This run uses the ASAP7 PDK with modified .lib files. The gates' delay, capacitance and power values were changed, so the results differ from those of the original ASAP7. The other PDK files (.lef, .gds, wire RC) are unchanged.

$ cat src/rtl/datapath_ctrl_if.sv
// Command, response and datapath-control signals of the datapath sequencing controller.
// master = instruction source / response consumer / datapath; slave = the controller.
interface datapath_ctrl_if;
    logic       in_valid;
    logic       in_ready;
    logic [9:0] in_instr;

    logic       resp_valid;
    logic       resp_ready;
    logic [3:0] resp_data;
    logic       resp_carry;

    logic       dp_mux_sel;
    logic       dp_load;
    logic [1:0] dp_alu_sel;
    logic [3:0] dp_mux_data;
    logic [3:0] dp_alu_data;
    logic [3:0] dp_reg_out;
    logic       dp_carry_out;

    modport master (
        output in_valid, in_instr, resp_ready, dp_reg_out, dp_carry_out,
        input  in_ready, resp_valid, resp_data, resp_carry,
        input  dp_mux_sel, dp_load, dp_alu_sel, dp_mux_data, dp_alu_data
    );

    modport slave (
        input  in_valid, in_instr, resp_ready, dp_reg_out, dp_carry_out,
        output in_ready, resp_valid, resp_data, resp_carry,
        output dp_mux_sel, dp_load, dp_alu_sel, dp_mux_data, dp_alu_data
    );
endinterface

$ cat src/rtl/datapath_ctrl.sv
// Sequencing controller: expands each instruction into rep+1 datapath cycles, then returns acc/carry.
// Build option DPCTRL_CARRY_STICKY_EN: ADD ORs into the carry flag instead of overwriting it.
module datapath_ctrl (
    input  logic            clk,
    input  logic            rst_n,
    datapath_ctrl_if.slave  bus
);

    typedef enum logic [1:0] {
        IDLE = 2'd0,
        EXEC = 2'd1,
        RESP = 2'd2
    } state_e;

    typedef struct packed {
        logic [2:0] op;
        logic [2:0] rep;
        logic [3:0] imm;
    } instr_t;

    localparam logic [2:0] OP_LOAD = 3'b001;
    localparam logic [2:0] OP_CLRC = 3'b010;
    localparam logic [1:0] ALU_ADD = 2'b11;

    instr_t     instr;
    state_e     state_q, state_d;
    logic [2:0] op_q, op_d;
    logic [2:0] cnt_q, cnt_d;
    logic [3:0] imm_q, imm_d;
    logic       carry_q, carry_d;

    logic       in_ready;
    logic       resp_valid;
    logic       mux_sel;
    logic       load;
    logic [1:0] alu_sel;
    logic [3:0] mux_data;
    logic [3:0] alu_data;

    assign instr = bus.in_instr;

    always_ff @(posedge clk or negedge rst_n) begin
        if (!rst_n) begin
            state_q <= IDLE;
            op_q    <= '0;
            cnt_q   <= '0;
            imm_q   <= '0;
            carry_q <= 1'b0;
        end else begin
            state_q <= state_d;
            op_q    <= op_d;
            cnt_q   <= cnt_d;
            imm_q   <= imm_d;
            carry_q <= carry_d;
        end
    end

    always_comb begin
        state_d    = state_q;
        op_d       = op_q;
        cnt_d      = cnt_q;
        imm_d      = imm_q;
        carry_d    = carry_q;
        in_ready   = 1'b0;
        resp_valid = 1'b0;
        mux_sel    = 1'b0;
        load       = 1'b0;
        alu_sel    = 2'b00;
        mux_data   = 4'h0;
        alu_data   = 4'h0;

        case (state_q)
            IDLE: begin
                in_ready = 1'b1;
                if (bus.in_valid) begin
                    op_d    = instr.op;
                    cnt_d   = instr.rep;
                    imm_d   = instr.imm;
                    state_d = EXEC;
                end
            end
            EXEC: begin
                if (op_q[2]) begin
                    mux_sel  = 1'b1;
                    load     = 1'b1;
                    alu_sel  = op_q[1:0];
                    alu_data = imm_q;
                    if (op_q[1:0] == ALU_ADD) begin
`ifdef DPCTRL_CARRY_STICKY_EN
                        carry_d = carry_q | bus.dp_carry_out;
`else
                        carry_d = bus.dp_carry_out;
`endif
                    end
                end else if (op_q == OP_LOAD) begin
                    load     = 1'b1;
                    mux_data = imm_q;
                end else if (op_q == OP_CLRC) begin
                    carry_d = 1'b0;
                end
                // NOP and the reserved opcode fall through with all controls idle
                if (cnt_q == 3'd0) begin
                    state_d = RESP;
                end else begin
                    cnt_d = cnt_q - 3'd1;
                end
            end
            RESP: begin
                resp_valid = 1'b1;
                if (bus.resp_ready) begin
                    state_d = IDLE;
                end
            end
            default: state_d = IDLE;
        endcase
    end

    // No loads happen outside EXEC, so the register (and thus resp_data) holds under backpressure.
    assign bus.in_ready    = in_ready;
    assign bus.resp_valid  = resp_valid;
    assign bus.resp_data   = bus.dp_reg_out;
    assign bus.resp_carry  = carry_q;
    assign bus.dp_mux_sel  = mux_sel;
    assign bus.dp_load     = load;
    assign bus.dp_alu_sel  = alu_sel;
    assign bus.dp_mux_data = mux_data;
    assign bus.dp_alu_data = alu_data;

endmodule

$ cat src/flat_wrapper.sv
// flat-port wrapper written by rule: the top's interface ports become plain ports
module datapath_ctrl_flat 
  (clk, rst_n, bus_in_valid, bus_in_instr, bus_resp_ready, bus_dp_reg_out, bus_dp_carry_out, bus_in_ready, bus_resp_valid, bus_resp_data, bus_resp_carry, bus_dp_mux_sel, bus_dp_load, bus_dp_alu_sel, bus_dp_mux_data, bus_dp_alu_data);
  datapath_ctrl_if bus_i ();
  input  logic clk;
  input  logic rst_n;
  input wire logic [$bits(bus_i.in_valid)-1:0] bus_in_valid;
  input wire logic [$bits(bus_i.in_instr)-1:0] bus_in_instr;
  input wire logic [$bits(bus_i.resp_ready)-1:0] bus_resp_ready;
  input wire logic [$bits(bus_i.dp_reg_out)-1:0] bus_dp_reg_out;
  input wire logic [$bits(bus_i.dp_carry_out)-1:0] bus_dp_carry_out;
  output wire logic [$bits(bus_i.in_ready)-1:0] bus_in_ready;
  output wire logic [$bits(bus_i.resp_valid)-1:0] bus_resp_valid;
  output wire logic [$bits(bus_i.resp_data)-1:0] bus_resp_data;
  output wire logic [$bits(bus_i.resp_carry)-1:0] bus_resp_carry;
  output wire logic [$bits(bus_i.dp_mux_sel)-1:0] bus_dp_mux_sel;
  output wire logic [$bits(bus_i.dp_load)-1:0] bus_dp_load;
  output wire logic [$bits(bus_i.dp_alu_sel)-1:0] bus_dp_alu_sel;
  output wire logic [$bits(bus_i.dp_mux_data)-1:0] bus_dp_mux_data;
  output wire logic [$bits(bus_i.dp_alu_data)-1:0] bus_dp_alu_data;
  assign bus_i.in_valid = bus_in_valid;
  assign bus_i.in_instr = bus_in_instr;
  assign bus_i.resp_ready = bus_resp_ready;
  assign bus_i.dp_reg_out = bus_dp_reg_out;
  assign bus_i.dp_carry_out = bus_dp_carry_out;
  assign bus_in_ready = bus_i.in_ready;
  assign bus_resp_valid = bus_i.resp_valid;
  assign bus_resp_data = bus_i.resp_data;
  assign bus_resp_carry = bus_i.resp_carry;
  assign bus_dp_mux_sel = bus_i.dp_mux_sel;
  assign bus_dp_load = bus_i.dp_load;
  assign bus_dp_alu_sel = bus_i.dp_alu_sel;
  assign bus_dp_mux_data = bus_i.dp_mux_data;
  assign bus_dp_alu_data = bus_i.dp_alu_data;
  datapath_ctrl u_core (.clk(clk), .rst_n(rst_n), .bus(bus_i));
endmodule
$ cat config.mk
export PLATFORM = asap7
export DESIGN_NAME = datapath_ctrl_flat
export DESIGN_NICKNAME = d
export VERILOG_FILES = /design/src/rtl/datapath_ctrl_if.sv /design/src/rtl/datapath_ctrl.sv /design/src/flat_wrapper.sv
export SDC_FILE = /design/constraint.sdc
export NUM_CORES = 1
export LEC_CHECK = 0
export ABC_CLOCK_PERIOD_IN_PS = 400
export BUFFER_PORTS_ARGS = -buffer_cell BUFx2_ASAP7_75t_R
export CORE_MARGIN = 1
export CORE_UTILIZATION = 48
export CORNER = TC
export DETAILED_ROUTE_END_ITERATION = 10
export PLACE_DENSITY = 0.8
export RECOVER_POWER = 50
export SLEW_MARGIN = 20
export SYNTH_ARGS = -nofsm -noshare
export SYNTH_HDL_FRONTEND = slang
export SYNTH_SLANG_ARGS = --single-unit
export TC_NLDM_LIB_FILES = /design/modified/asap7sc7p5t_AO_RVT_TT_nldm_211120.lib /design/modified/asap7sc7p5t_INVBUF_RVT_TT_nldm_220122.lib /design/modified/asap7sc7p5t_OA_RVT_TT_nldm_211120.lib /design/modified/asap7sc7p5t_SIMPLE_RVT_TT_nldm_211120.lib /design/modified/asap7sc7p5t_SEQ_RVT_TT_nldm_220123.lib
$ cat constraint.sdc
# times in ps, capacitances in fF
create_clock -name clk -period 400 [get_ports clk]
set_input_delay 40 -clock clk [delete_from_list [all_inputs] [get_ports clk]]
set_output_delay 40 -clock clk [all_outputs]
set_load 0.5 [all_outputs]
$ cat asap7_excerpts/config.mk
# From asap7/config.mk (excerpt)
# A value set with ?= is a default, which the design's own settings replace.
export DONT_USE_CELLS          = *x1p*_ASAP7* *xp*_ASAP7*
export DONT_USE_CELLS          += SDF* ICG*
export IO_PLACER_H             ?= M4
export IO_PLACER_V             ?= M5
export MIN_ROUTING_LAYER       ?= M2
export MIN_CLK_ROUTING_LAYER   ?= M4
export MAX_ROUTING_LAYER       ?= M7
$ cat asap7_excerpts/tech.lef
# From asap7/lef/asap7_tech_1x_201209.lef (excerpt)
LAYER M2
  TYPE ROUTING ;
  DIRECTION HORIZONTAL ;
  WIDTH 0.018 ;
  PITCH 0.045 0.036 ;
END M2
LAYER M3
  TYPE ROUTING ;
  DIRECTION VERTICAL ;
  PITCH 0.036 ;
  WIDTH 0.018 ;
END M3
LAYER M4
  TYPE ROUTING ;
  DIRECTION HORIZONTAL ;
  PITCH 0.048 ;
  WIDTH 0.024 ;
END M4
LAYER M5
  TYPE ROUTING ;
  DIRECTION VERTICAL ;
  PITCH 0.048 ;
  WIDTH 0.024 ;
END M5
LAYER M6
  TYPE ROUTING ;
  DIRECTION HORIZONTAL ;
  PITCH 0.064 ;
  WIDTH 0.032 ;
END M6
LAYER M7
  TYPE ROUTING ;
  DIRECTION VERTICAL ;
  PITCH 0.064 ;
  WIDTH 0.032 ;
  TYPE ROUTING ;
  DIRECTION VERTICAL ;
END M7
# From asap7/lef/asap7sc7p5t_28_R_1x_220121a.lef (excerpt)
SITE asap7sc7p5t
  CLASS CORE ;
  SIZE 0.054 BY 0.270 ;
END asap7sc7p5t
$ cat asap7_excerpts/setRC.tcl
# From asap7/setRC.tcl (excerpt)
# Resistance in kohm and capacitance in fF, per um of wire. Final timing uses extracted values instead.
set_layer_rc -layer M2 -resistance 4.62311E-02 -capacitance 1.84542E-01
set_layer_rc -layer M3 -resistance 3.63251E-02 -capacitance 1.53955E-01
set_layer_rc -layer M4 -resistance 2.03083E-02 -capacitance 1.89434E-01
set_layer_rc -layer M5 -resistance 1.93005E-02 -capacitance 1.71593E-01
set_layer_rc -layer M6 -resistance 1.18619E-02 -capacitance 1.76146E-01
set_layer_rc -layer M7 -resistance 1.25311E-02 -capacitance 1.47030E-01
set_wire_rc -signal -resistance 3.23151E-02 -capacitance 1.73323E-01
set_wire_rc -clock -resistance 5.13971E-02 -capacitance 1.44549E-01
$ cat asap7_excerpts/modified/cells.lib
/* Modified .lib (not the original ASAP7 values) */
/* Excerpt of the modified library that the flow read. Cells: for some kinds of gate, the type with
   the most total area after synthesis (run 1). It also covers part of the worst setup path after
   layout (run 1). Delay tables are given for some arcs of that path, cut to the rows and columns
   near its slews and loads. The other tables are samples, cut to their first index points. All
   files have the units and conditions of the first. Everything else is left out. */
/* /design/modified/asap7sc7p5t_AO_RVT_TT_nldm_211120.lib (modified) */
library (asap7sc7p5t_AO_RVT_TT_nldm_211120) {
  delay_model : table_lookup;
  capacitive_load_unit (1,ff);
  leakage_power_unit : "1pW";
  time_unit : "1ps";
  voltage_unit : "1V";
  nom_voltage : 0.7;
  lu_table_template (delay_template_7x7_x1) {
    variable_1 : input_net_transition;
    variable_2 : total_output_net_capacitance;
  }
  power_lut_template (power_template_7x7_x1) {
    variable_1 : input_transition_time;
    variable_2 : total_output_net_capacitance;
  }
  cell (AO21x1_ASAP7_75t_R) {
    area : 0.08748;
    leakage_power () {
      value : 126.186;
    }
    pin (Y) {
      direction : output;
      function : "(A1 * A2) + (B)";
      timing () {
        related_pin : "A1";
        timing_sense : positive_unate;
        timing_type : combinational;
        cell_rise (delay_template_7x7_x1) {
          index_1 ("5, 10, 20");
          index_2 ("0.72, 1.44, 2.88");
          values ( \
            "18.0065, 21.5407, 27.9627", \
            "19.203, 22.7355, 29.1516", \
            "21.4007, 24.937, 31.3662" \
          );
        }
      }
      internal_power () {
        related_pin : "B";
        when : "(!A1 * !A2)";
        rise_power (power_template_7x7_x1) {
          index_1 ("5, 10");
          index_2 ("0.72, 1.44");
          values ( \
            "0.0656968, 0.0683319", \
            "0.0629928, 0.065479" \
          );
        }
      }
    }
    pin (A1) {
      direction : input;
      capacitance : 0.572706;
    }
    pin (A2) {
      direction : input;
      capacitance : 0.587121;
    }
    pin (B) {
      direction : input;
      capacitance : 0.587859;
    }
  }
}
/* /design/modified/asap7sc7p5t_INVBUF_RVT_TT_nldm_220122.lib (modified) */
library (asap7sc7p5t_INVBUF_RVT_TT_nldm_211120) {
  lu_table_template (delay_template_7x7_x1) {
    variable_1 : input_net_transition;
    variable_2 : total_output_net_capacitance;
  }
  cell (BUFx2_ASAP7_75t_R) {
    area : 0.0729;
    leakage_power () {
      value : 102.319;
    }
    pin (Y) {
      direction : output;
      function : "A";
    }
    pin (A) {
      direction : input;
      capacitance : 0.55565;
    }
  }
  cell (BUFx3_ASAP7_75t_R) {
    area : 0.08748;
    pin (Y) {
      direction : output;
      function : "A";
      timing () {
        related_pin : "A";
        timing_sense : positive_unate;
        timing_type : combinational;
        cell_rise (delay_template_7x7_x1) {
          index_1 ("20, 40, 80");
          index_2 ("1.44, 2.88");
          values ( \
            "21.8273, 24.3645", \
            "27.421, 30.0338", \
            "34.9711, 37.7262" \
          );
        }
      }
    }
    pin (A) {
      direction : input;
      capacitance : 0.654774;
    }
  }
  cell (INVx1_ASAP7_75t_R) {
    area : 0.04374;
    leakage_power () {
      value : 59.8558;
    }
    pin (Y) {
      direction : output;
      function : "!A";
    }
    pin (A) {
      direction : input;
      capacitance : 0.632327;
    }
  }
  cell (INVx2_ASAP7_75t_R) {
    area : 0.05832;
    pin (Y) {
      direction : output;
      function : "!A";
      timing () {
        related_pin : "A";
        timing_sense : negative_unate;
        timing_type : combinational;
        cell_fall (delay_template_7x7_x1) {
          index_1 ("40, 80");
          index_2 ("1.44, 2.88");
          values ( \
            "23.1836, 31.7854", \
            "30.2485, 42.1472" \
          );
        }
      }
    }
    pin (A) {
      direction : input;
      capacitance : 1.21667;
    }
  }
}
/* /design/modified/asap7sc7p5t_OA_RVT_TT_nldm_211120.lib (modified) */
library (asap7sc7p5t_OA_RVT_TT_nldm_211120) {
  lu_table_template (delay_template_7x7_x1) {
    variable_1 : input_net_transition;
    variable_2 : total_output_net_capacitance;
  }
  cell (OA211x2_ASAP7_75t_R) {
    area : 0.11664;
    leakage_power () {
      value : 152.108;
    }
    pin (Y) {
      direction : output;
      function : "(A1 * B * C) + (A2 * B * C)";
      timing () {
        related_pin : "A1";
        timing_sense : positive_unate;
        timing_type : combinational;
        cell_rise (delay_template_7x7_x1) {
          index_1 ("5, 10, 20");
          index_2 ("1.44, 2.88");
          values ( \
            "37.7713, 43.7825", \
            "39.7944, 45.813", \
            "44.2382, 50.2351" \
          );
        }
      }
    }
    pin (A1) {
      direction : input;
      capacitance : 0.458806;
    }
    pin (A2) {
      direction : input;
      capacitance : 0.485894;
    }
    pin (B) {
      direction : input;
      capacitance : 0.370183;
    }
    pin (C) {
      direction : input;
      capacitance : 0.380187;
    }
  }
}
/* /design/modified/asap7sc7p5t_SIMPLE_RVT_TT_nldm_211120.lib (modified) */
library (asap7sc7p5t_SIMPLE_RVT_TT_nldm_211120) {
  lu_table_template (delay_template_7x7_x1) {
    variable_1 : input_net_transition;
    variable_2 : total_output_net_capacitance;
  }
  power_lut_template (power_template_7x7_x1) {
    variable_1 : input_transition_time;
    variable_2 : total_output_net_capacitance;
  }
  cell (AND2x2_ASAP7_75t_R) {
    area : 0.08748;
    leakage_power () {
      value : 139.301;
    }
    pin (Y) {
      direction : output;
      function : "(A * B)";
      timing () {
        related_pin : "A";
        timing_sense : positive_unate;
        timing_type : combinational;
        cell_rise (delay_template_7x7_x1) {
          index_1 ("5, 10, 20");
          index_2 ("1.44, 2.88");
          values ( \
            "29.6286, 35.0921", \
            "31.4755, 36.9225", \
            "34.9955, 40.4331" \
          );
        }
      }
    }
    pin (A) {
      direction : input;
      capacitance : 0.628324;
    }
    pin (B) {
      direction : input;
      capacitance : 0.684219;
    }
  }
  cell (NAND2x2_ASAP7_75t_R) {
    area : 0.1458;
    leakage_power () {
      value : 151.451;
    }
    pin (Y) {
      direction : output;
      function : "(!A) + (!B)";
      timing () {
        related_pin : "A";
        timing_sense : negative_unate;
        timing_type : combinational;
        cell_rise (delay_template_7x7_x1) {
          index_1 ("5, 10, 20");
          index_2 ("1.44, 2.88");
          values ( \
            "12.1634, 15.746", \
            "14.1618, 17.6955", \
            "18.4624, 22.0542" \
          );
        }
      }
    }
    pin (A) {
      direction : input;
      capacitance : 2.28724;
    }
    pin (B) {
      direction : input;
      capacitance : 2.42703;
    }
  }
  cell (NOR2x1_ASAP7_75t_R) {
    area : 0.08748;
    leakage_power () {
      value : 69.7534;
    }
    pin (Y) {
      direction : output;
      function : "(!A * !B)";
      timing () {
        related_pin : "B";
        timing_sense : negative_unate;
        timing_type : combinational;
        cell_rise (delay_template_7x7_x1) {
          index_1 ("20, 40, 80");
          index_2 ("0.72, 1.44");
          values ( \
            "15.2246, 19.6232", \
            "19.4377, 25.3132", \
            "24.6764, 32.6839" \
          );
        }
      }
      internal_power () {
        related_pin : "B";
        rise_power (power_template_7x7_x1) {
          index_1 ("5, 10, 20");
          index_2 ("0.72, 1.44, 2.88");
          values ( \
            "0.180184, 0.183715, 0.186253", \
            "0.174472, 0.179905, 0.181412", \
            "0.170549, 0.173445, 0.176661" \
          );
        }
      }
    }
    pin (A) {
      direction : input;
      capacitance : 0.971319;
    }
    pin (B) {
      direction : input;
      capacitance : 0.986665;
    }
  }
  cell (OR4x1_ASAP7_75t_R) {
    area : 0.10206;
    leakage_power () {
      value : 75.5029;
    }
    pin (Y) {
      direction : output;
      function : "(A) + (B) + (C) + (D)";
      timing () {
        related_pin : "D";
        timing_sense : positive_unate;
        timing_type : combinational;
        cell_fall (delay_template_7x7_x1) {
          index_1 ("20, 40, 80");
          index_2 ("2.88, 5.76");
          values ( \
            "77.8492, 94.9694", \
            "83.0679, 100.183", \
            "91.2587, 108.653" \
          );
        }
      }
    }
    pin (A) {
      direction : input;
      capacitance : 0.751181;
    }
    pin (B) {
      direction : input;
      capacitance : 0.695337;
    }
    pin (C) {
      direction : input;
      capacitance : 0.690199;
    }
    pin (D) {
      direction : input;
      capacitance : 0.714712;
    }
  }
  cell (TIEHIx1_ASAP7_75t_R) {
    area : 0.04374;
    leakage_power () {
      value : 0.482258;
    }
    pin (H) {
      direction : output;
      function : "1";
    }
  }
  cell (XNOR2x2_ASAP7_75t_R) {
    area : 0.16038;
    leakage_power () {
      value : 276.748;
    }
    pin (Y) {
      direction : output;
      function : "(A * B) + (!A * !B)";
      timing () {
        related_pin : "A";
        timing_sense : positive_unate;
        timing_type : combinational;
        when : "B";
        cell_rise (delay_template_7x7_x1) {
          index_1 ("5, 10");
          index_2 ("1.44, 2.88, 5.76");
          values ( \
            "40.4428, 47.2681, 58.9893", \
            "42.5752, 49.3996, 61.1232" \
          );
        }
      }
    }
    pin (A) {
      direction : input;
      capacitance : 1.12828;
    }
    pin (B) {
      direction : input;
      capacitance : 1.0908;
    }
  }
}
/* /design/modified/asap7sc7p5t_SEQ_RVT_TT_nldm_220123.lib (modified) */
library (asap7sc7p5t_SEQ_RVT_TT_nldm_220123) {
  lu_table_template (delay_template_7x7) {
    variable_1 : input_net_transition;
    variable_2 : total_output_net_capacitance;
  }
  power_lut_template (passive_power_template_7x1) {
    variable_1 : input_transition_time;
  }
  cell (DFFASRHQNx1_ASAP7_75t_R) {
    area : 0.37908;
    leakage_power () {
      value : 291.441;
    }
    pin (QN) {
      direction : output;
      function : "IQN";
      timing () {
        related_pin : "CLK";
        timing_sense : non_unate;
        timing_type : rising_edge;
        cell_rise (delay_template_7x7) {
          index_1 ("20, 40");
          index_2 ("1.44, 2.88, 5.76, 11.52");
          values ( \
            "113.901, 129.674, 155.764, 200.718", \
            "124.193, 139.986, 166.084, 210.993" \
          );
        }
      }
    }
    pin (CLK) {
      direction : input;
      capacitance : 0.578624;
      internal_power () {
        when : "(!D * !RESETN * !SETN * !QN)";
        rise_power (passive_power_template_7x1) {
          index_1 ("5, 10");
          values ( \
            "0.19759, 0.19544" \
          );
        }
      }
    }
    pin (D) {
      direction : input;
      capacitance : 0.702099;
    }
    pin (RESETN) {
      direction : input;
      capacitance : 0.924737;
    }
    pin (SETN) {
      direction : input;
      capacitance : 1.34931;
    }
    ff (IQN,IQNN) {
      clear : "!SETN";
      clocked_on : "CLK";
      next_state : "!D";
      preset : "!RESETN";
    }
  }
}
(results with the modified .lib)
# Word-level counts from Yosys, hierarchy flattened
# Index checks and enable logic that the tools add are counted.
# word_totals
regBits,13
elab_cells,50
inputBits,19
output_inout_bits,19
n_memories,0
ram_bits,0
latchBits,0
rom_bits,0
# classes
n_bitwise,0
reduce_logical,8
n_eq_ne,11
order_cmp,0
div_mod_pow,0
mul,0
n_addsub,1
shift,0
n_mux,25
# op_table
cell,n
4-bit 2-to-1 mux,5
1-bit 2-to-1 mux,11
2-bit 2-to-1 mux,5
2-bit != test (second input constant),4
3-bit 2-to-1 mux,2
2-bit case mux with 3 select lines,1
3-bit case mux with 2 select lines,1
3-bit AND reduction,2
2-bit equality test (second input constant),2
2-bit by 1-bit != test with 1-bit output (second input constant),2
4-bit AND reduction,1
2-bit nonzero test,2
3-bit by 1-bit equality test with 1-bit output (second input constant),1
3-bit by 2-bit equality test with 1-bit output (second input constant),1
3-bit zero test,1
3-bit by 1-bit subtractor with 3-bit output (second input constant),1
2-bit by 1-bit equality test with 1-bit output (second input constant),1
2-bit zero test,1
2-bit AND reduction,1

# Longest topological paths before layout
# Gate-level depths: netlist (run 1).
# depth
ltp_word,4
ltp_mapped,6
ltp_nobuf,6

# Least setup slack after synthesis (run 1)
# OpenSTA, ideal clock, no wires.
# synth_path
path_kind,reg2reg
from,register u_core.state_q[0]
to,"register u_core.carry_q, in the netlist u_core.bus.resp_carry"
setup_slack_ps,33.9
arrival_time_ps,329.4
n_path_buf,0
period_less_slack_ps,366.1
setup_ps,36.7
stages_incl_launch_ff,7
required_ps,363.3
cell_sequence,DFFASRHQNx1 -> INVx5 -> AND2x4 -> NAND2x2 -> INVx8 -> AO32x1 -> AO21x2
# synth_between
elab_chain_len,2
# synth_rtl
element,line,source
from (decl),datapath_ctrl.sv:26,"state_e state_q, state_d;"
from (signal assigned),datapath_ctrl.sv:50,state_q <= state_d;
2-bit by 1-bit equality test with 1-bit output,datapath_ctrl.sv:72,case (state_q)
4-bit AND reduction (no line),--,
to (signal assigned),datapath_ctrl.sv:54,carry_q <= carry_d;
to (decl),datapath_ctrl.sv:30,"logic carry_q, carry_d;"
# No other way between the ends.
# A chain may end at the register's enable or synchronous reset.

# Final worst setup path (run 1)
# layout_path
from,register u_core.op_q[1]
to,output port bus_dp_mux_data[2]
# layout_between
elab_chain_len,4
# layout_rtl
element,line,source
from (decl),datapath_ctrl.sv:27,"logic [2:0] op_q, op_d;"
from (signal assigned),datapath_ctrl.sv:51,op_q <= op_d;
3-bit by 1-bit equality test with 1-bit output,datapath_ctrl.sv:95,end else if (op_q == OP_LOAD) begin
4-bit 2-to-1 mux,datapath_ctrl.sv:95,
4-bit 2-to-1 mux,datapath_ctrl.sv:83,if (op_q[2]) begin
4-bit 2-to-1 mux,datapath_ctrl.sv:72,
to (decl),flat_wrapper.sv:19,output wire logic [$bits(bus_i.dp_mux_data)-1:0] bus_dp_mux_data;
# No other way between the ends.

# Cells and area after synthesis (run 1), for the excerpt's cell types
# synth_cell_usage
cell_type,n,area_um2
DFFASRHQNx1,13,4.928
NOR2x1,14,1.225
AO21x1,11,0.962
AND2x2,7,0.612
BUFx2,6,0.437
NAND2x2,3,0.437
OA211x2,3,0.350
INVx1,7,0.306
OR4x1,2,0.204
XNOR2x2,1,0.160
TIEHIx1,1,0.044
types not in the excerpt (11),14,1.560
total,82,11.227

# Worst setup path after layout (run 1), arc by arc
# Extracted parasitics: loads include the wires, and delays are computed at the effective capacitance, not at the whole load.
# layout_launch
path_kind,reg2out
launch_clk_at_ps,46.4
# layout_path_arcs
cell_type,arc,edges,input_wire_delay_ps,input_transition_ps,fanout,output_load_fF,arc_delay_ps,t_out_ps
DFFASRHQNx1,CLK->QN,rise->rise,0.0,29.2,3,3.08,136.0,182.4
INVx2,A->Y,rise->fall,0.4,76.8,2,1.75,32.1,215.0
OR4x1,D->Y,fall->fall,0.2,38.4,4,4.38,91.3,306.5
NOR2x1,B->Y,fall->rise,0.5,64.1,1,0.96,25.0,331.9
BUFx3,A->Y,rise->rise,0.1,30.6,1,1.05,24.1,356.1
# layout_capture
arrival_time_ps,356.3
required_ps,360.0
setup_slack_ps,3.7

(results with the modified .lib)
==> results by group, run 1 <==
Power and ir drop
  – Tot Pwr: 238 uW
  – P_leak: 0.0108 uW
  – Worst ir drop on vdd: 5320 uV
  – Pwr dens: 14600 nW/um^2

Outcome
  – Status: finished, final reports clean

Worst setup path
  – Crit end category: output port
  – Crit Path Class: reg -> out
  – Worst reg2reg path startpoint: u_core.state_q[0]
  – Worst r2r path cells: 6
  – Register-to-register setup slack: 57 ps
  – CP Launch Type: flop
  – Crit path max fanout: 4
  – Critical path required time: 360 ps
  – Critical Path AT: 356 ps
  – Reg-to-Reg End: u_core.cnt_q[1]

Min path
  – Hold Startpoint: bus_resp_ready
  – Hold Path End: u_core.state_q[1]
  – Hold Crit Class: in -> reg
  – Hold Path Depth: 3

Yosys
  – Area share of fa/ha/maj cells after synthesis: 0%
  – Yosys warning count: 1
  – Sequential fraction of the synthesis area: 43.9%
  – Synth unique cells: 22
  – Mapped Cells: 82
  – Compound-Gate Fraction of Synth Area: 19.0%
  – Ys async rst share: 100%
  – Area share of xor/xnor cells in the synthesized design: 1.43%
  – Syn Area/Cell: 0.137 sq um
  – Simple-gate portion of the synthesized area: 26.5%
  – Largest family of logic cells by synthesized area: simple AND/OR/NAND/NOR gates
  – Main synth FF type: DFFASRHQNx1
  – Post-Syn Area: 11.2 sq um
  – FF+latch count, synth: 13

Route
  – Routed wl M4: 21 um
  – Via count: 923
  – DRC viols: 0
  – Routed length on M2: 78 um
  – Post-Route WL: 234 um
  – Antenna Violating Nets Remaining: 0
  – Routed vias/inst: 5.40
  – DRT Pass-1 Iters: 2
  – First DRT Iteration DRCs: 14
  – Routed len/inst: 1.37 um
  – DR WL M3: 116 um

CTS
  – Max Root-Sink Buffers: 2
  – Max H-tree Level: 1
  – Clock root buffer: BUFx2
  – CTS sink cnt: 13
  – Latest clock arrival within the worst-skew pair: 47 ps
  – Clk slew on worst S/H paths: 29 ps
  – Num CTS Buffers: 3
  – CTS tree: done

Die
  – Num rows: 17
  – Effective utilization at floorplan: 50.9%
  – I/O pins: 38
  – Die Height: 6.84 um
  – CORE AREA: 22.1 sq um
  – Area of the die: 46.7 sq um
  – Die width: 6.84 um

Cells and area
  – Share of layout cells above drive strength 1: 51.8%
  – Commonest non-fill, non-tap cell in the layout: BUFx2
  – # fillers: 101
  – Final #Nets: 157
  – Most frequent cells in the layout: BUFx2 (33), BUFx3 (15), NOR2x1 (14)
  – Diode count: 0
  – Final cell count without fillers: 171
  – Layout area overhead: 44.9%

Place
  – DP Worst Slack: 8.63 ps
  – Gpl congestion: 0.482
  – Detail Placement HPWL: 181 um
  – PortBufs: 29
  – Placed Instances: 153

STA
  – Minimum clock period: 396 ps
  – Final setup fails: 0
  – Final hold vios: 0
  – PnR worst setup slack: 3.75 ps
  – Max_slew headroom: 66.9%
  – Final period util: 99.1%
  – Setup TNS: 0 ps
  – RSZ-0062 raised after global routing: yes
  – Fmax achieved: 2520 MHz
  – Worst-Margin Slew: 106 ps
  – Final Skew: 3.37 ps
  – Max-slew violation count: 0
  – Min Hold Slack: 9.36 ps

Global routing
  – Largest net degree at the start of global routing: 14
  – Total congestion overflow: 0
  – Gr usage total: 6.49%
  – Vias in the first global route: 878
  – Global-route wire length before repair: 370 um

Flow run
  – Max Cap Viol: 0
cells in the mapped netlist (2+ instances only):
cell | n | share of area [%]
NOR2x1 | 14 | 11
DFFASRHQNx1 | 13 | 44
NAND2x1 | 2 | 1.6
AND2x2 | 7 | 5.5
OA21x2 | 2 | 1.8
AO21x1 | 11 | 8.6
NAND2x2 | 3 | 3.9
OR4x1 | 2 | 1.8
BUFx2 | 6 | 3.9
INVx1 | 7 | 2.7
OA211x2 | 3 | 3.1
AND3x1 | 2 | 1.6
kinds of logic (layout without fill, tap and decap cells):
kind of cell              after synthesis  in the layout
and+or+nand+nor                        31             31
xor gates and xnor gates                1              1
DFF                                    13             13
AOI/OAI and AO/OA                      21             21
buffers and inverters                  15             58
other                                   1             13
state kept, by name, summed over array words and instances (netlist names):
signal                 count
u_core.cnt_q               3
u_core.imm_q               4
u_core.state_q             2
u_core.op_q                3
u_core.bus.resp_carry      1
power breakdown:
group	internal [uW]	switching (uW)	leakage (uW)	total [uW]
clock	9.21	14.3	0.000243	23.5
sequential	49.1	20.5	0.00226	69.6
combinational	63.9	80.6	0.00835	145
worst max-delay path by stage:
stage	from	to	slack [ps]	cells after the start
after floorplan	u_core.state_q[0]	u_core.bus.resp_carry	34	6
after global placement	u_core.state_q[0]	bus_dp_mux_data[3]	15	5
after detailed placement	u_core.state_q[0]	bus_dp_mux_data[1]	9	5
after CTS	u_core.op_q[2]	bus_dp_mux_data[1]	2	4
after global routing	u_core.state_q[0]	bus_dp_mux_data[2]	-9	6
final	u_core.op_q[1]	bus_dp_mux_data[2]	4	4
per-stage QoR:
step,util [%],cell area (sq um)
floorplan,-,11.8
global placement,66.2,14.6
detailed placement,66.2,14.6
CTS,72.0,15.9
global route,73.8,16.3
finish,73.8,16.3
critical path: stages, from the launching register on:
cell and delay (ps):
DFFASRHQNx1 136, INVx2 32, OR4x1 91, NOR2x1 25, BUFx3 24
final cells by class:
type                            instances  area, sq um  area share (%)
Tie cell                               13        0.569            3.49
Clock buffer                            4        0.321            1.97
Inverter                                9        0.583            3.58
Tap cell                               34        0.991            6.09
Timing Repair Buffer                   45         3.50            21.5
Sequential cell                        13         4.93            30.3
Multi-Input combinational cell         53         5.38            33.1
metal layers:
| metal | part of all wire (%) | up-vias | global-route usage (%) |
|---|---|---|---|
| M7 | 0 | - | 0 |
| M6 | 0 | 0 | 0.148 |
| M1 | - | 360 | - |
| M5 | 7.3 | 2 | 3.32 |
| M3 | 50 | 50 | 12.7 |
| M2 | 33 | 482 | 13.2 |
| M4 | 9.0 | 29 | 2.67 |
repair_timing:
item                                    in CTS  in global routing
endpoints found under the hold margin       17                  0
pin swaps                                    2                  1
resized for setup                            2                  8
hold buffers                                 7                  0
endpoints found under the setup margin      12                  7
setup buffers                                5                  2
Note: power is estimated with default switching activity, not from simulation.
==> inputs of run 2 (changes only) <==
Settings changed: PLACE_DENSITY 0.8 to default, PLACE_DENSITY_LB_ADDON from default to 0.08.
(results with the modified .lib)
==> run 2 against run 1 <==
Net effect: clock skew down 0.54 ps; global-route usage up 0.30 points; power about the same; die area unchanged; clock-buffer cell count unchanged; combinational power about the same; maximum frequency down 0.80%; routed wire length up 0.43%; worst setup slack worse by 3.2 ps; first-iteration DRC count up 7.1%; design area up 0.45%; clock power about the same; largest cell class unchanged.
==> results by group, run 2 (synthesis results as in run 1) <==
Outcome
  – Status: finished, final reports clean

Worst setup path
  – Worst r2r path cells: 6 (unchanged)
  – Worst setup path start: u_core.state_q[0]
  – Slowest CP cell: DFFASRHQNx1
  – Crit end category: output port
  – Critical path required time: 360 ps (about the same)
  – CP Launch Type: flop
  – Critical Path AT: 359 ps (+3 ps)
  – Crit path max fanout: 4 (unchanged)
  – Crit Path Class: reg -> out
  – Worst reg2reg path startpoint: u_core.state_q[0]
  – Worst Path Buf+Inv: 3 (+1)
  – Crit path top cell by count: BUFx3
  – Cell Chain, Critical Path: BUFx3, INVx5, NAND2x2, OR4x1, NOR2x1, BUFx3
  – Critical Path Stages: 6 (+2)
  – Critical Path Max Stage Delay: 112 ps (-24 ps)
  – Crit path max-delay family: simple AND/OR/NAND/NOR gates

Route
  – DRT Pass-1 Iters: 3 (+1)
  – Routed vias/inst: 5.48 (+1.6%)
  – Post-Route WL: 235 um (+0.43%)
  – DRC viols: 0 (unchanged)
  – First DRT Iteration DRCs: 15 (+1)
  – Via count: 943 (+2.2%)
  – Antenna Violating Nets Remaining: 0 (unchanged)
  – Routed len/inst: 1.37 um (-0.16%)

Die
  – Die width: 6.84 um (unchanged)
  – Effective utilization at floorplan: 50.9% (unchanged)
  – Area of the die: 46.7 sq um (unchanged)
  – Die Height: 6.84 um (unchanged)
  – CORE AREA: 22.1 sq um (unchanged)
  – Num rows: 17 (unchanged)
  – I/O pins: 38 (unchanged)

CTS
  – Max H-tree Level: 1 (unchanged)
  – Max Root-Sink Buffers: 2 (unchanged)
  – CTS sink cnt: 13 (unchanged)
  – Clock root buffer: BUFx2
  – Num CTS Buffers: 3 (unchanged)
  – Latest clock arrival within the worst-skew pair: 46 ps (about the same)
  – CTS tree: done
  – Clk slew on worst S/H paths: 29 ps (about the same)

Place
  – Gpl congestion: 0.478 (-0.81%)
  – Placed cell area: 14.7 sq um (+0.60%)
  – PortBufs: 29 (unchanged)
  – Detail Placement HPWL: 174 um (-3.7%)
  – DP Worst Slack: 11.0 ps (+2.32 ps)

Global routing
  – Global-route wire length before repair: 392 um (+5.9%)
  – Vias in the first global route: 949 (+8.1%)
  – Total congestion overflow: 0 (unchanged)
  – Gr usage total: 6.79% (+0.30 points)
  – Largest net degree at the start of global routing: 14 (unchanged)

STA
  – Minimum clock period: 399 ps (+3.21 ps)
  – Min Hold Slack: 8.09 ps (-1.27 ps)
  – Final Skew: 2.83 ps (-0.535 ps)
  – PnR worst setup slack: 0.530 ps (-3.21 ps)
  – Max_slew headroom: 66.8% (-0.094 points)
  – RSZ-0062 raised after global routing: yes
  – Final setup fails: 0 (unchanged)
  – Final period util: 99.9% (+0.80 points)
  – Worst-Margin Slew: 106 ps (+0.302 ps)
  – Max-slew violation count: 0 (unchanged)
  – Fmax achieved: 2500 MHz (-0.80%)
  – Final hold vios: 0 (unchanged)

Min path
  – Hold Startpoint: bus_in_instr[5]
  – Hold Path Depth: 3 (unchanged)
  – Hold Crit Class: in -> reg

Power and ir drop
  – Worst ir drop on vdd: 5000 uV (-6.0%)
  – Pwr dens: 14500 nW/um^2 (-0.50%)
  – P_leak: 0.0109 uW (+0.81%)
  – Tot Pwr: 237 uW (about the same)

Cells and area
  – Area of the multi-input gates: 5.38 sq um (unchanged)
  – Most frequent cells in the layout: BUFx2 (34), BUFx3 (15), NOR2x1 (14)
  – Largest register by flop count: u_core.imm_q
  – Post-route cell area: 16.3 sq um (+0.45%)
  – Diode count: 0 (unchanged)
  – Share of layout cells above drive strength 1: 52.2% (+0.35 points)
  – Commonest non-fill, non-tap cell in the layout: BUFx2
  – Largest registers: u_core.imm_q (4), u_core.cnt_q (3), u_core.op_q (3)
  – Final #Nets: 158 (+0.64%)
  – Register area: 4.93 sq um (unchanged)
  – Max reg flops: 4 (unchanged)
  – # fillers: 122 (+21%)
  – Layout area overhead: 45.6%

Flow run
  – Max Cap Viol: 0 (unchanged)
## run 2: final timing paths
kind	end	slack, ps
hold / removal	u_core.cnt_q[1]	8
setup reg to reg	u_core.cnt_q[1]	57
max in group asynchronous	u_core.state_q[0]	352
hold reg to reg	u_core.imm_q[1]	137
setup / recovery	bus_dp_mux_data[3]	0.5
min in group asynchronous	u_core.cnt_q[1]	15
## run 2: final cells by class
cell class	instances	area share, %
inverter	9	3.57
clock buffer	4	1.96
multi-input combinational	53	32.9
timing repair buffer	46	21.9
tap	34	6.07
tie	13	3.48
sequential	13	30.2
## run 2: where the power goes
| part | total (uW) | internal [uW] | switching, uW | leakage [uW] |
|---|---|---|---|---|
| Clock | 23.4 | 9.21 | 14.2 | 0.000243 |
| Combinational | 145 | 64.3 | 81.0 | 0.00844 |
| Sequential | 68.8 | 49.1 | 19.7 | 0.00226 |
## run 2: what timing repair did
action / in CTS / in global routing
endpoints found under the setup margin: 12 / 6
setup buffers: 6 / 1
hold endpoints to repair: 17 / 0
gates resized for setup: 2 / 7
pin swaps: 1 / 0
hold buffers: 7 / 0
cloned: 0 / 0
## run 2: metrics by stage
| step | std cells | utilization [%] | setup TNS [ps] |
|---|---|---|---|
| finish | 172 | 74.1 | 0 |
| global route | 172 | 74.1 | -51.2 |
| CTS | 171 | 72.8 | 0 |
| detailed placement | 154 | 66.6 | 0 |
| global placement | 154 | 66.6 | 0 |
| floorplan | 94 | - | 0 |
## run 2: metal layers
metal  track usage [%]  vias to the layer above  wire length [um]
M1                   -                      362                 -
M6                   0                        0                 0
M5                3.71                        0                22
M7                   0                        -                 0
M2                13.4                      488                74
M3                13.0                       66               105
M4                3.53                       27                32
## run 2: worst register-to-register path, stage by stage (launching register included)
cell and delay (ps):
DFFASRHQNx1 110, BUFx3 30, BUFx3 22, AND2x2 38
NAND2x2 28, OA211x2 69, NOR2x1 18
